`src/rtl/eight_player.sv`:
```
// Player sprite controller: horizontal walking with edge clamps, a
// ballistic jump, chaser collision detection, lives and post-hit immunity.
module eight_player #(
    parameter int unsigned X_START       = 320,
    parameter int unsigned Y_GROUND      = 400,
    parameter int unsigned X_MIN         = 2,
    parameter int unsigned X_MAX         = 637,
    parameter int unsigned X_STEP        = 2,
    parameter int unsigned JUMP_V0       = 12,
    parameter int unsigned HIT_RADIUS    = 8,
    parameter int unsigned INVULN_FRAMES = 60,
    parameter int unsigned LIVES_INIT    = 3
) (
    input  logic       frame_clk,
    input  logic       Reset,
    input  logic [7:0] keycode,
    input  logic [9:0] ismilex,
    input  logic [9:0] ismiley,
    output logic [9:0] eightx,
    output logic [9:0] eighty,
    output logic [1:0] lives,
    output logic       hit,
    output logic       invuln,
    output logic       game_over
);

    localparam logic [7:0] KEY_LEFT  = 8'h04;
    localparam logic [7:0] KEY_RIGHT = 8'h07;
    localparam logic [7:0] KEY_JUMP  = 8'h1A;

    localparam int unsigned CW = (INVULN_FRAMES > 0) ? $clog2(INVULN_FRAMES + 1) : 1;

    localparam logic [9:0]    XSTART_V   = 10'(X_START);
    localparam logic [9:0]    YGND_V     = 10'(Y_GROUND);
    localparam logic [9:0]    XMIN_V     = 10'(X_MIN);
    localparam logic [9:0]    XMAX_V     = 10'(X_MAX);
    localparam logic [9:0]    XSTEP_V    = 10'(X_STEP);
    localparam logic [10:0]   XMAX_W     = 11'(X_MAX);
    localparam logic [10:0]   XSTEP_W    = 11'(X_STEP);
    localparam logic [10:0]   XLEFT_LIM  = 11'(X_MIN + X_STEP);
    localparam logic [10:0]   YGND_W     = 11'(Y_GROUND);
    localparam logic [3:0]    JV0        = 4'(JUMP_V0);
    localparam logic [9:0]    RADIUS     = 10'(HIT_RADIUS);
    localparam logic [CW-1:0] INV_INIT   = CW'(INVULN_FRAMES);
    localparam logic [1:0]    LIVES_V    = 2'(LIVES_INIT);

    typedef enum logic [1:0] {GROUND, RISING, FALLING, DEAD} state_t;

    state_t        state_q, state_d;
    logic [3:0]    vel_q, vel_d;
    logic [9:0]    x_q, x_d;
    logic [9:0]    y_q, y_d;
    logic [1:0]    lives_q, lives_d;
    logic [CW-1:0] cnt_q, cnt_d;
    logic          hit_q, hit_d;

    logic [10:0]   x_ext, x_right, y_fall;
    logic [9:0]    dx, dy;
    logic          collide, counted;

    // State register with synchronous active-low reset
    always_ff @(posedge frame_clk) begin
        if (!Reset) begin
            state_q <= GROUND;
            vel_q   <= '0;
            x_q     <= XSTART_V;
            y_q     <= YGND_V;
            lives_q <= LIVES_V;
            cnt_q   <= '0;
            hit_q   <= 1'b0;
        end else begin
            state_q <= state_d;
            vel_q   <= vel_d;
            x_q     <= x_d;
            y_q     <= y_d;
            lives_q <= lives_d;
            cnt_q   <= cnt_d;
            hit_q   <= hit_d;
        end
    end

    // Next-state logic: horizontal motion, jump physics and collision bookkeeping
    always_comb begin
        state_d = state_q;
        vel_d   = vel_q;
        x_d     = x_q;
        y_d     = y_q;
        lives_d = lives_q;
        hit_d   = 1'b0;
        cnt_d   = (cnt_q != '0) ? cnt_q - CW'(1) : '0;

        x_ext   = {1'b0, x_q};
        x_right = x_ext + XSTEP_W;
        y_fall  = {1'b0, y_q} + {7'b0, vel_q};
        dx      = (x_q >= ismilex) ? x_q - ismilex : ismilex - x_q;
        dy      = (y_q >= ismiley) ? y_q - ismiley : ismiley - y_q;
        collide = (dx <= RADIUS) && (dy <= RADIUS);
        counted = collide && (state_q != DEAD) && (cnt_q == '0);

        if (state_q != DEAD) begin
            // Left clamp compares before subtracting so a small x never wraps
            if (keycode == KEY_LEFT) begin
                x_d = (x_ext >= XLEFT_LIM) ? x_q - XSTEP_V : XMIN_V;
            end else if (keycode == KEY_RIGHT) begin
                x_d = (x_right > XMAX_W) ? XMAX_V : x_right[9:0];
            end

            case (state_q)
                GROUND: begin
                    if (keycode == KEY_JUMP) begin
                        state_d = RISING;
                        vel_d   = JV0;
                    end
                end
                RISING: begin
                    y_d = y_q - {6'b0, vel_q};
                    if (vel_q == 4'd1) begin
                        state_d = FALLING;
                        vel_d   = '0;
                    end else begin
                        vel_d = vel_q - 4'd1;
                    end
                end
                FALLING: begin
                    if (y_fall >= YGND_W) begin
                        y_d     = YGND_V;
                        vel_d   = '0;
                        state_d = GROUND;
                    end else begin
                        y_d   = y_fall[9:0];
                        vel_d = (vel_q >= JV0) ? JV0 : vel_q + 4'd1;
                    end
                end
                default: ;
            endcase

            if (counted) begin
                hit_d   = 1'b1;
                lives_d = lives_q - 2'd1;
                cnt_d   = INV_INIT;
                if (lives_q == 2'd1) begin
                    state_d = DEAD;
                end
            end
        end
    end

    // Outputs decoded directly from registers
    always_comb begin
        eightx    = x_q;
        eighty    = y_q;
        lives     = lives_q;
        hit       = hit_q;
        invuln    = (cnt_q != '0);
        game_over = (state_q == DEAD);
    end

endmodule

```
`config.mk`:
```
export PLATFORM = ihp-sg13g2
export DESIGN_NAME = eight_player
export DESIGN_NICKNAME = d
export VERILOG_FILES = /design/src/rtl/eight_player.sv
export SDC_FILE = /design/constraint.sdc
export NUM_CORES = 1
export LEC_CHECK = 0
export ABC_CLOCK_PERIOD_IN_PS = 2230
export BUFFER_PORTS_ARGS = -buffer_cell sg13g2_buf_2
export CAP_MARGIN = 10
export CELL_PAD_IN_SITES_DETAIL_PLACEMENT = 1
export CELL_PAD_IN_SITES_GLOBAL_PLACEMENT = 2
export CORE_MARGIN = 18
export CORE_UTILIZATION = 36
export CTS_CLUSTER_SIZE = 5
export DETAILED_ROUTE_END_ITERATION = 16
export PLACE_DENSITY_LB_ADDON = 0.1
export SYNTH_ARGS = -nofsm -noshare
export SYNTH_HDL_FRONTEND = slang
export SYNTH_SLANG_ARGS = --single-unit
```
`constraint.sdc`:
```
create_clock -name frame_clk -period 2.23 [get_ports frame_clk]
set_input_delay 0.223 -clock frame_clk [delete_from_list [all_inputs] [get_ports frame_clk]]
set_output_delay 0.223 -clock frame_clk [all_outputs]
set_load 0.01 [all_outputs]
```
Yosys cells after proc, flatten, opt, wreduce, memory -nomap -nowiden:

Index checks and enable logic that the tools add are counted.

* bits in registers: 35
* logic and storage cells: 74
* input bits: 30
* output and inout bits: 25

* order comparisons: 8
* $add $sub $neg: 12
* muxes and demuxes: 23
* reduce and logical (&&, ||, !) cells: 14
* eq/ne operators: 10

Operators by type and width (count)
* $mux 10: 7
* $sub 10x10->10: 4
* $ge 10x10->1: 2
* $le 10x4->1 const B: 2
* $pmux 10 s2: 1
* $mux 6: 3
* $eq 8x3->1 const B: 2
* $mux 4: 4
* $pmux 4 s3: 1
* $add 10x2->11 const B: 1
* $add 10x4->11: 1
* $ge 11x9->1 const B: 1
* $gt 11x10->1 const B: 1
* $ge 10x3->1 const B: 1
* $mux 2: 5
* $sub 10x2->10 const B: 1
* $sub 10x4->10: 1
* $eq 8x5->1 const B: 1
* $reduce_and 2->1: 4
* $logic_not 6->1: 1
* $pmux 2 s3: 1
* $reduce_bool 6->1: 1
* $sub 6x1->6 const B: 1
* $add 4x1->4 const B: 1
* other kinds (13): 19

Logic depth before layout (Yosys ltp):

Gate-level depths: netlist (run 1).

* word-level depth: 8
* gate-level depth with buffers: 14
* gate-level depth less buffers: 11

Worst setup path after synthesis (run 1):

Ideal clock, no wire load.

* path type: register to register
* from: register x_q[3] (netlist: eightx[3])
* to: register lives_q[0] (netlist: lives[0])
* arrival time: 1.859 ns
* period minus slack after synthesis: 1.978 ns
* stages on the path, launching flop included: 13
* slack: 0.252 ns
* buffers on the path: 2
* path through: dfrbpq_1 -> buf_2 -> xnor2_1 -> nand2_1 -> o21ai_1 -> mux2_1 -> a221oi_1 -> and3_1 -> o21ai_1 -> or4_1 -> or2_1 -> buf_4 -> a21o_1

* word-level cells in the longest chain between the ends: 7

RTL lines
* start, declared: RTL line 51 `logic [9:0] x_q, x_d;`
* start signal, assigned: RTL line 66 `x_q <= XSTART_V;`
* start signal, assigned: RTL line 74 `x_q <= x_d;`
* $sub 10x10->10 / $ge 10x10->1 (equally long branches): RTL line 95 `dx = (x_q >= ismilex) ? x_q - ismilex : ismilex - x_q;`
* $mux 10 *: RTL line 95
* $le 10x4->1 *: RTL line 97 `collide = (dx <= RADIUS) && (dy <= RADIUS);`
* $logic_and 1x1->1 *: RTL line 97
* $logic_and 1x1->1 * (2 in series): RTL line 98 `counted = collide && (state_q != DEAD) && (cnt_q == '0);`
* $reduce_and 2->1 (no line) *
* end signal, assigned: RTL line 76 `lives_q <= lives_d;`
* end, declared: RTL line 53 `logic [1:0] lives_q, lives_d;`

Mark *: on every way between the ends. The rest lies on a longest branch, timed or not.
A chain may end at the register's enable or synchronous reset.

Final worst setup path (run 1):

* from: register y_q[1] (netlist: eighty[1])
* to: register lives_q[0] (netlist: lives[0])

* word-level cells in the longest chain between the ends: 7

RTL lines
* start, declared: RTL line 52 `logic [9:0] y_q, y_d;`
* start signal, assigned: RTL line 75 `y_q <= y_d;`
* $sub 10x10->10 / $ge 10x10->1 (equally long branches): RTL line 96 `dy = (y_q >= ismiley) ? y_q - ismiley : ismiley - y_q;`
* $mux 10 *: RTL line 96
* $le 10x4->1 *: RTL line 97
* $logic_and 1x1->1 *: RTL line 97
* $logic_and 1x1->1 * (2 in series): RTL line 98
* $reduce_and 2->1 (no line) *

Marked as above.

==> impl_results.md, run 1 <==
- Status: finished, final reports clean
- Min Tclk post-route: between 2000 and 2500 ps
- Clock Path Buffers: 2
- Worst Path Required: roughly 2300 ps
- Worst r2r src: eighty[1]
- Wirelength per Cell: roughly 25 µm
- Metal2 Usage GRT: roughly 20%
- Post-Layout Cell Count: 777
- H-tree depth: 3
- Busiest grt layer: Metal2
- Die H: 182 µm
- Synth Cell Area: roughly 7600 µm²
- Final wirelength: about 20,000 µm
- Clock sink total: 35
- Drt via density: 6.24
- Clock root cell: buf_8
- Final Max Slew Viols: 0
- First drt pass iteration count: 4
- Period utilisation layout: around 92%
- Hold_buf cts: 0
- Static Leakage: 709 nW
- Min-delay src: Reset
- Syn Inst Count: 660
- Final hold vios: 0
- Inserted Diodes: 0
- Metal3 Use GR: a little over an eighth
- Initial antenna violation count: 0
- DP Cell Count: ~760
- Clock Latency Late Sink: around 180 ps
- Total Die Area: ~33,000 µm²
- Seq/Total Area, Yosys: roughly 22%
- CTS tree: done
- Fmax: just under 500 MHz
- Post-DP HPWL: roughly 16,000 µm
- Placed instance area: roughly 8400 µm²
- Metal4 usage: 0%
- Synth area leaders: dfrbpq_1, o21ai_1, a21oi_1, nor2_1, nand2_1
- Final hold slack: approximately 240 ps
- Area of the core: between 20,000 and 25,000 µm²
- Buffers on Ports: 54
- Fin area: about 8700 µm²
- Yosys warning count: 1
- Power share of the combinational group: between 10% and 20%
- Share of cells above drive strength 1: 9.65%
- Critical path class: register to register
- Largest net degree at the start of global routing: 9
- NumNets Final: ~800
- Maximum VDD drop: around 3.1 mV
- Synth area leader: dfrbpq_1
- Final setup vio count: 0
- Worst setup SP type: register
- Starting density of the core: about 37%
- Fill count: ~1,600
- Net Sw Frac: between 20% and 30%
- IO Count: 55
- Total Routing Usage GR: under 10%
- Sequential share of power: 52.7%
- Clock-pin slew on the worst setup and hold paths: 30 ps
- Avg Inst Size Synth: between 10 and 15 µm²
- Yosys top cell area share: 22.5%
- Well-tap cell count: 0
- Num CTS Buffers: 9
- Post-synth cell types: 36
- Critical path fanouts, max: 8
- Pins over their fanout limit: 0
- Synth Register Bits: 35
- Pwr dens: roughly 200 nW/µm²
- Worst Tran Pin Value: 286 ps
- Worst Skew: 2.39 ps
- Vias in the first global route: ~5,100
- CP arrival: 2120 ps
- Via count: between 4,000 and 5,000
- GPL Wtd Cong: between 0.5 and 0.6
- Remaining DRCs: 0
- Starting DRT DRC Count: around 230
- Slew HR: roughly nine tenths
- Psw: between 0.3 and 0.4 mW
- Die Wd: 182 µm
- # rows: 38
- Worst Hold Class: primary input to register
- Clock power frac: 29.4%
- Total grt overflow: 0
- Syn-to-layout area delta: 13.7%
- P_int: 1.30 mW
- CP startpoint: eighty[1]
- Wire length of the first global-routing pass: 31,900 µm
- Crit end category: register
- Final antenna-violating net count: 0
- Max-cap violation count: 0
==> layer usage <==
layer / wire length, µm / up-vias
Metal3: 9310 / 60
Metal1: - / 2530
Metal5: 0 / -
Metal4: 298 / 0
Metal2: 10100 / 2258
==> stage by stage <==
stage / setup slack [ps] / total power [mW] / utilization [%] / setup TNS, ps
finish: 170 / 1.69 / 41.6 / 0
global route: -19.7 / 1.77 / 41.6 / -40.9
CTS: 33.0 / 1.70 / 41.4 / 0
detailed placement: -31.2 / 1.19 / 40.2 / -92.5
global placement: 82.6 / 1.19 / 40.2 / 0
floorplan: 252 / 1.09 / - / 0
==> cell usage after synthesis (all sizes together) <==
| cell type | number |
|---|---|
| or2 | 15 |
| nand2 | 56 |
| tiehi | 1 |
| a221oi | 24 |
| and2 | 20 |
| a21oi | 65 |
| nand4 | 11 |
| nor2b | 35 |
| nand3b | 3 |
| and3 | 6 |
| and4 | 1 |
| nor4 | 14 |
| a22oi | 9 |
| mux4 | 1 |
| dfrbpq | 35 |
| buf | 44 |
| mux2 | 9 |
| nor3 | 23 |
| or3 | 4 |
| xor2 | 7 |
| inv | 37 |
| a21o | 17 |
| nand3 | 27 |
| nand2b | 40 |
| or4 | 4 |
| xnor2 | 16 |
| o21ai | 77 |
| nor2 | 59 |
==> cells in the final DEF, fill, tap and decap left out, types with 2 or more instances in the layout <==
cell | synthesis | final
o21ai_1 | 77 | 77
a21oi_1 | 63 | 63
nor2_1 | 59 | 59
nand2_1 | 56 | 56
buf_2 | 1 | 56
buf_1 | 38 | 56
inv_1 | 37 | 42
nand2b_1 | 39 | 38
dfrbpq_1 | 35 | 35
tiehi | 1 | 35
nor2b_1 | 34 | 33
nand3_1 | 27 | 27
a221oi_1 | 24 | 24
nor3_1 | 22 | 22
and2_1 | 20 | 20
a21o_1 | 17 | 17
xnor2_1 | 16 | 16
or2_1 | 15 | 14
nor4_1 | 13 | 13
nand4_1 | 11 | 11
a22oi_1 | 9 | 9
mux2_1 | 9 | 9
buf_8 | 3 | 9
xor2_1 | 7 | 7
and3_1 | 6 | 6
or4_1 | 4 | 4
or3_1 | 4 | 4
nand3b_1 | 3 | 3
a21oi_2 | 2 | 2
nand2b_2 | 1 | 2
nor2b_2 | 1 | 2
==> registers in the layout, summed over array words and instances, names as in the netlist <==
register and count:
lives 2, hit 1, eighty 10, state_q 2
vel_q 4, eightx 10, cnt_q 6
==> worst max-delay path, cell delays in order, from the launching register on <==
cell and delay [ps]:
dfrbpq_1 230, nand2b_1 130, a21o_1 150, o21ai_1 120, and4_1 210, nor3_2 60, o21ai_1 100, buf_2 130
buf_1 100, nor3_1 50, or2_1 110, or4_1 210, or2_2 210, a21o_1 140
==> cell type report <==
type	count	area [µm²]	area share (%)
repair buffers	113	929	10.7
inverters	37	201	2.32
clock inverters	5	27.2	0.314
clock buffers	9	212	2.45
multi-input cells	543	5330	61.5
tie cells	35	254	2.93
flip-flops and latches	35	1710	19.8
==> cells by family after synthesis <==
group	Yosys count	synth area share, %
and+or+nand+nor	318	37.0
muxes	10	2.64
xor gates and xnor gates	23	4.38
AOI/OAI and AO/OA	192	25.7
DFF	35	22.5
other	1	0.0952
buffers and inverters	81	7.68
==> worst paths after layout <==
check,to,slack [ps],cells after the start
hold / removal,eightx[0],240,2
setup reg to reg,lives[0],170,13
hold reg to reg,cnt_q[5],320,2
setup / recovery,lives[0],170,13
==> timing repair <==
action / in CTS / in global routing
gates resized for setup: 0 / 3
setup endpoints to repair: 0 / 9
setup buffers: 0 / 5
==> power by group through the flow <==
stage,Sequential [mW],Clock (mW),Combinational [mW]
detailed placement,0.896,0,0.298
global route,0.891,0.542,0.341
CTS,0.888,0.511,0.299
global placement,0.895,0,0.291
floorplan,0.890,0,0.202
finish,0.888,0.496,0.301
Power figures use the tool's default switching activity.
==> run 2: changes to the inputs <==
--- a/config.mk
+++ b/config.mk
@@ -5,13 +5,14 @@
 export SDC_FILE = /design/constraint.sdc
 export NUM_CORES = 1
 export LEC_CHECK = 0
+export ABC_AREA = 1
 export ABC_CLOCK_PERIOD_IN_PS = 2230
 export BUFFER_PORTS_ARGS = -buffer_cell sg13g2_buf_2
 export CAP_MARGIN = 10
 export CELL_PAD_IN_SITES_DETAIL_PLACEMENT = 1
 export CELL_PAD_IN_SITES_GLOBAL_PLACEMENT = 2
-export CORE_MARGIN = 18
-export CORE_UTILIZATION = 36
+export CORE_MARGIN = 35
+export CORE_UTILIZATION = 35
 export CTS_CLUSTER_SIZE = 5
 export DETAILED_ROUTE_END_ITERATION = 16
 export PLACE_DENSITY_LB_ADDON = 0.1
==> run 2 against run 1 <==
Sequential cell count stayed put. Sequential share of layout area increased by 1.0 points. Via count down 7.9%. Final area fell by 4.4%. Cell count increased by 2.7%. Synthesized area decreased by 4.3%. Highest routed layer is now Metal5. Clock skew rose by 2.1 ps. Non-clock buffer count decreased by 24. Wire length shrank 0.89%. Clock power increased by 4%. Critical endpoint is now cnt_q[3]. First-iteration DRC count increased by 3.1%.
==> impl_results.md, run 2 <==
- H-tree depth: 3 (unchanged)
- Clock-pin slew on the worst setup and hold paths: 30 ps (about the same)
- Area of the core: 20,100 µm² (-3.3%)
- Clock Latency Late Sink: 180 ps (about the same)
- Die Wd: 214 µm (+18%)
- Slowest-stage cell, CP: dfrbpq_1
- Crit-path cells: inv_4 > nand2_1 > nand2_2 > nor2_2 > nand2_1 > nand2_2 > nand2_1 > nand2_2 > nand2_1 > nand2_1 > nand2_2 > nand2_2 > buf_1 > nand2b_2 > nand2_1 > nand2_1 > nand2_1 > nand2_1 > nor2_1 > nor2b_2 > nand3_1 > buf_4 > o21ai_1
- Via count: 4,466 (-7.9%)
- Cell count along the critical path: 23 (+10)
- Min Tclk post-route: 2080 ps (+19.4 ps)
- Clock sink total: 35 (unchanged)
- Slew HR: 85.0% (-3.6 points)
- Final antenna-violating net count: 0 (unchanged)
- FF-to-FF path depth: 23 (+10)
- Fin area: 8290 µm² (-4.4%)
- Status: finished, final reports clean
- Critical path class: register to register
- First drt pass iteration count: 4 (unchanged)
- Synth Cell Area: 7300 µm² (-4.3%)
- Clock root cell: buf_8
- Syn-to-layout area delta: 13.5%
- Buffers & Inverters on Critical Path: 3 (+1)
- Pwr dens: 210 nW/µm² (+7.8%)
- Drt via density: 5.60 (-10%)
- GPL Wtd Cong: 0.522 (-0.57%)
- Total Die Area: 46,000 µm² (+40%)
- CP arrival: 2130 ps (about the same)
- Fmax: 481 MHz (-0.93%)
- CP startpoint: eighty[2]
- Final hold vios: 0 (unchanged)
- Die H: 214 µm (+18%)
- Predominant post-synthesis flop cell: dfrbpq_1
- Worst Path Required: 2280 ps (about the same)
- Well-tap cell count: 0 (unchanged)
- Hold Path Depth: 2 (unchanged)
- Count leader, synth: nand2_1
- Vias in the first global route: 4,632 (-9.8%)
- Total Routing Usage GR: 5.69% (-2.4 points)
- NumNets Final: 825 (+2.6%)
- Period utilisation layout: 93.2% (+0.87 points)
- Worst setup SP type: register
- Static Leakage: 682 nW (-3.7%)
- Final setup vio count: 0 (unchanged)
- Initial antenna violation count: 0 (unchanged)
- Maximum VDD drop: 2.67 mV (-13%)
- Wire length of the first global-routing pass: 30,000 µm (-5.7%)
- Syn Inst Count: 680 (+3.0%)
- Remaining DRCs: 0 (unchanged)
- Placed instance area: 7920 µm² (-5.4%)
- Post-Layout Cell Count: 798 (+2.7%)
- Synth area leaders: dfrbpq_1, nand2_1, nor2_1, a21oi_1, inv_1
- Worst Hold Class: primary input to register
- Critical path fanouts, max: 8 (unchanged)
- Synth Register Bits: 35 (unchanged)
- Setup TNS: 0 ps (unchanged)
- Max-cap violation count: 0 (unchanged)
- Worst Tran Pin Value: 376 ps (+90.5 ps)
- Inserted Diodes: 0 (unchanged)
- Num CTS Buffers: 9 (unchanged)
- Clock Path Buffers: 2 (unchanged)
- Share of cells above drive strength 1: 18.2% (+8.5 points)
- Leading cell type in the layout, fill and taps excluded: nand2_1
- Post-DP HPWL: 16,500 µm (+0.49%)
- Most frequent cells in the layout: nand2_1, inv_1, nor2_1, a21oi_1, buf_2
- Pins over their fanout limit: 0 (unchanged)
- Crit end category: register
- Avg Inst Size Synth: 10.7 µm² (-7.1%)
- # rows: 37 (-2.6%)
- CP delay by family, top: simple AND/OR/NAND/NOR gates
- Total grt overflow: 0 (unchanged)
- Final Max Slew Viols: 0 (unchanged)
- Worst Skew: 4.51 ps (+2.12 ps)
- Seq/Total Area, Yosys: 23.5% (+1.0 points)
- Starting DRT DRC Count: 235 (+3.1%)
- Yosys warning count: 1 (unchanged)
- Min-delay src: Reset
- Starting density of the core: 36.3% (-0.37 points)
- DP Cell Count: 771 (+1.7%)
- CTS tree: done
- Synth cell count leaders: nand2_1, inv_1, nor2_1
- Final wirelength: 19,500 µm (-0.89%)
- Largest net degree at the start of global routing: 9 (unchanged)
- IO Count: 55 (unchanged)
- Crit-path most repeated cell: nand2_1
- CP peak stage delay: 260 ps (+30 ps)
- Synth area leader: dfrbpq_1
- Worst r2r src: eighty[2]
- Buffers on Ports: 54 (unchanged)
- Post-synth cell types: 34 (-5.6%)
- Yosys top cell area share: 23.5% (+1.0 points)
- Wirelength per Cell: 24.5 µm (-3.5%)
run 2: worst reg2reg max path, stage by stage (launching register included):
cell      delay, ps
dfrbpq_1        260
inv_4            50
nand2_1          90
nand2_2          80
nor2_2           70
nand2_1          70
nand2_2          40
nand2_1          60
nand2_2          40
nand2_1          50
nand2_1          60
nand2_2         120
nand2_2         100
buf_1           120
nand2b_2         70
nand2_1          50
nand2_1          80
nand2_1          40
nand2_1          50
nor2_1           70
nor2b_2         160
nand3_1         110
buf_4           100
o21ai_1          30
run 2: what timing repair did:
action                                  CTS  global route
resized for setup                         0            11
endpoints found under the setup margin    0            21
hold buffers                              0             0
setup buffers                             0            13
hold endpoints to repair                  0             0
run 2: area by class of cell:
| cell class | instances | area (µm²) |
|---|---|---|
| Clock buffer | 9 | 212 |
| Timing Repair Buffer | 89 | 766 |
| Sequential cell | 35 | 1730 |
| Clock inverter | 5 | 27.2 |
| Tie cell | 35 | 254 |
| Inverter | 112 | 664 |
| Fill cell | 1647 | 11800 |
| Multi-Input combinational cell | 513 | 4640 |
run 2: metrics by stage:
step	hold WS, ps	power (mW)	utilization (%)	setup WS [ps]
after floorplan	254	1.13	-	461
after global placement	265	1.22	39.3	92.0
after detailed placement	274	1.23	39.3	23.9
after CTS	243	1.76	40.5	7.52
after global routing	243	1.83	41.2	-27.2
final	253	1.74	41.2	151
run 2: kinds of logic after synthesis:
| kind of cell | after synthesis | synth area share, % |
|---|---|---|
| xor+xnor | 31 | 6.16 |
| simple gates | 369 | 42.4 |
| flops | 35 | 23.5 |
| compound gates | 113 | 14.9 |
| buf+inv | 131 | 13.0 |
| other cells | 1 | 0.0994 |
run 2: power breakdown:
| group | internal, mW | switching (mW) |
|---|---|---|
| sequential | 0.877 | 0.0106 |
| clock | 0.303 | 0.211 |
| combinational | 0.128 | 0.208 |
run 2: worst paths after layout:
kind | to | slack (ps)
max reg2reg | cnt_q[3] | 150
min | lives[0] | 250
min reg2reg | cnt_q[0] | 280
max | cnt_q[3] | 150
run 2: metal layers:
layer | GRT usage, % | wire length (µm) | vias up
Metal4 | 0 | 579 | 3
Metal2 | 15.1 | 11000 | 2004
Metal3 | 8.37 | 7930 | 89
Metal5 | 0 | 6 | -
Metal1 | - | - | 2370
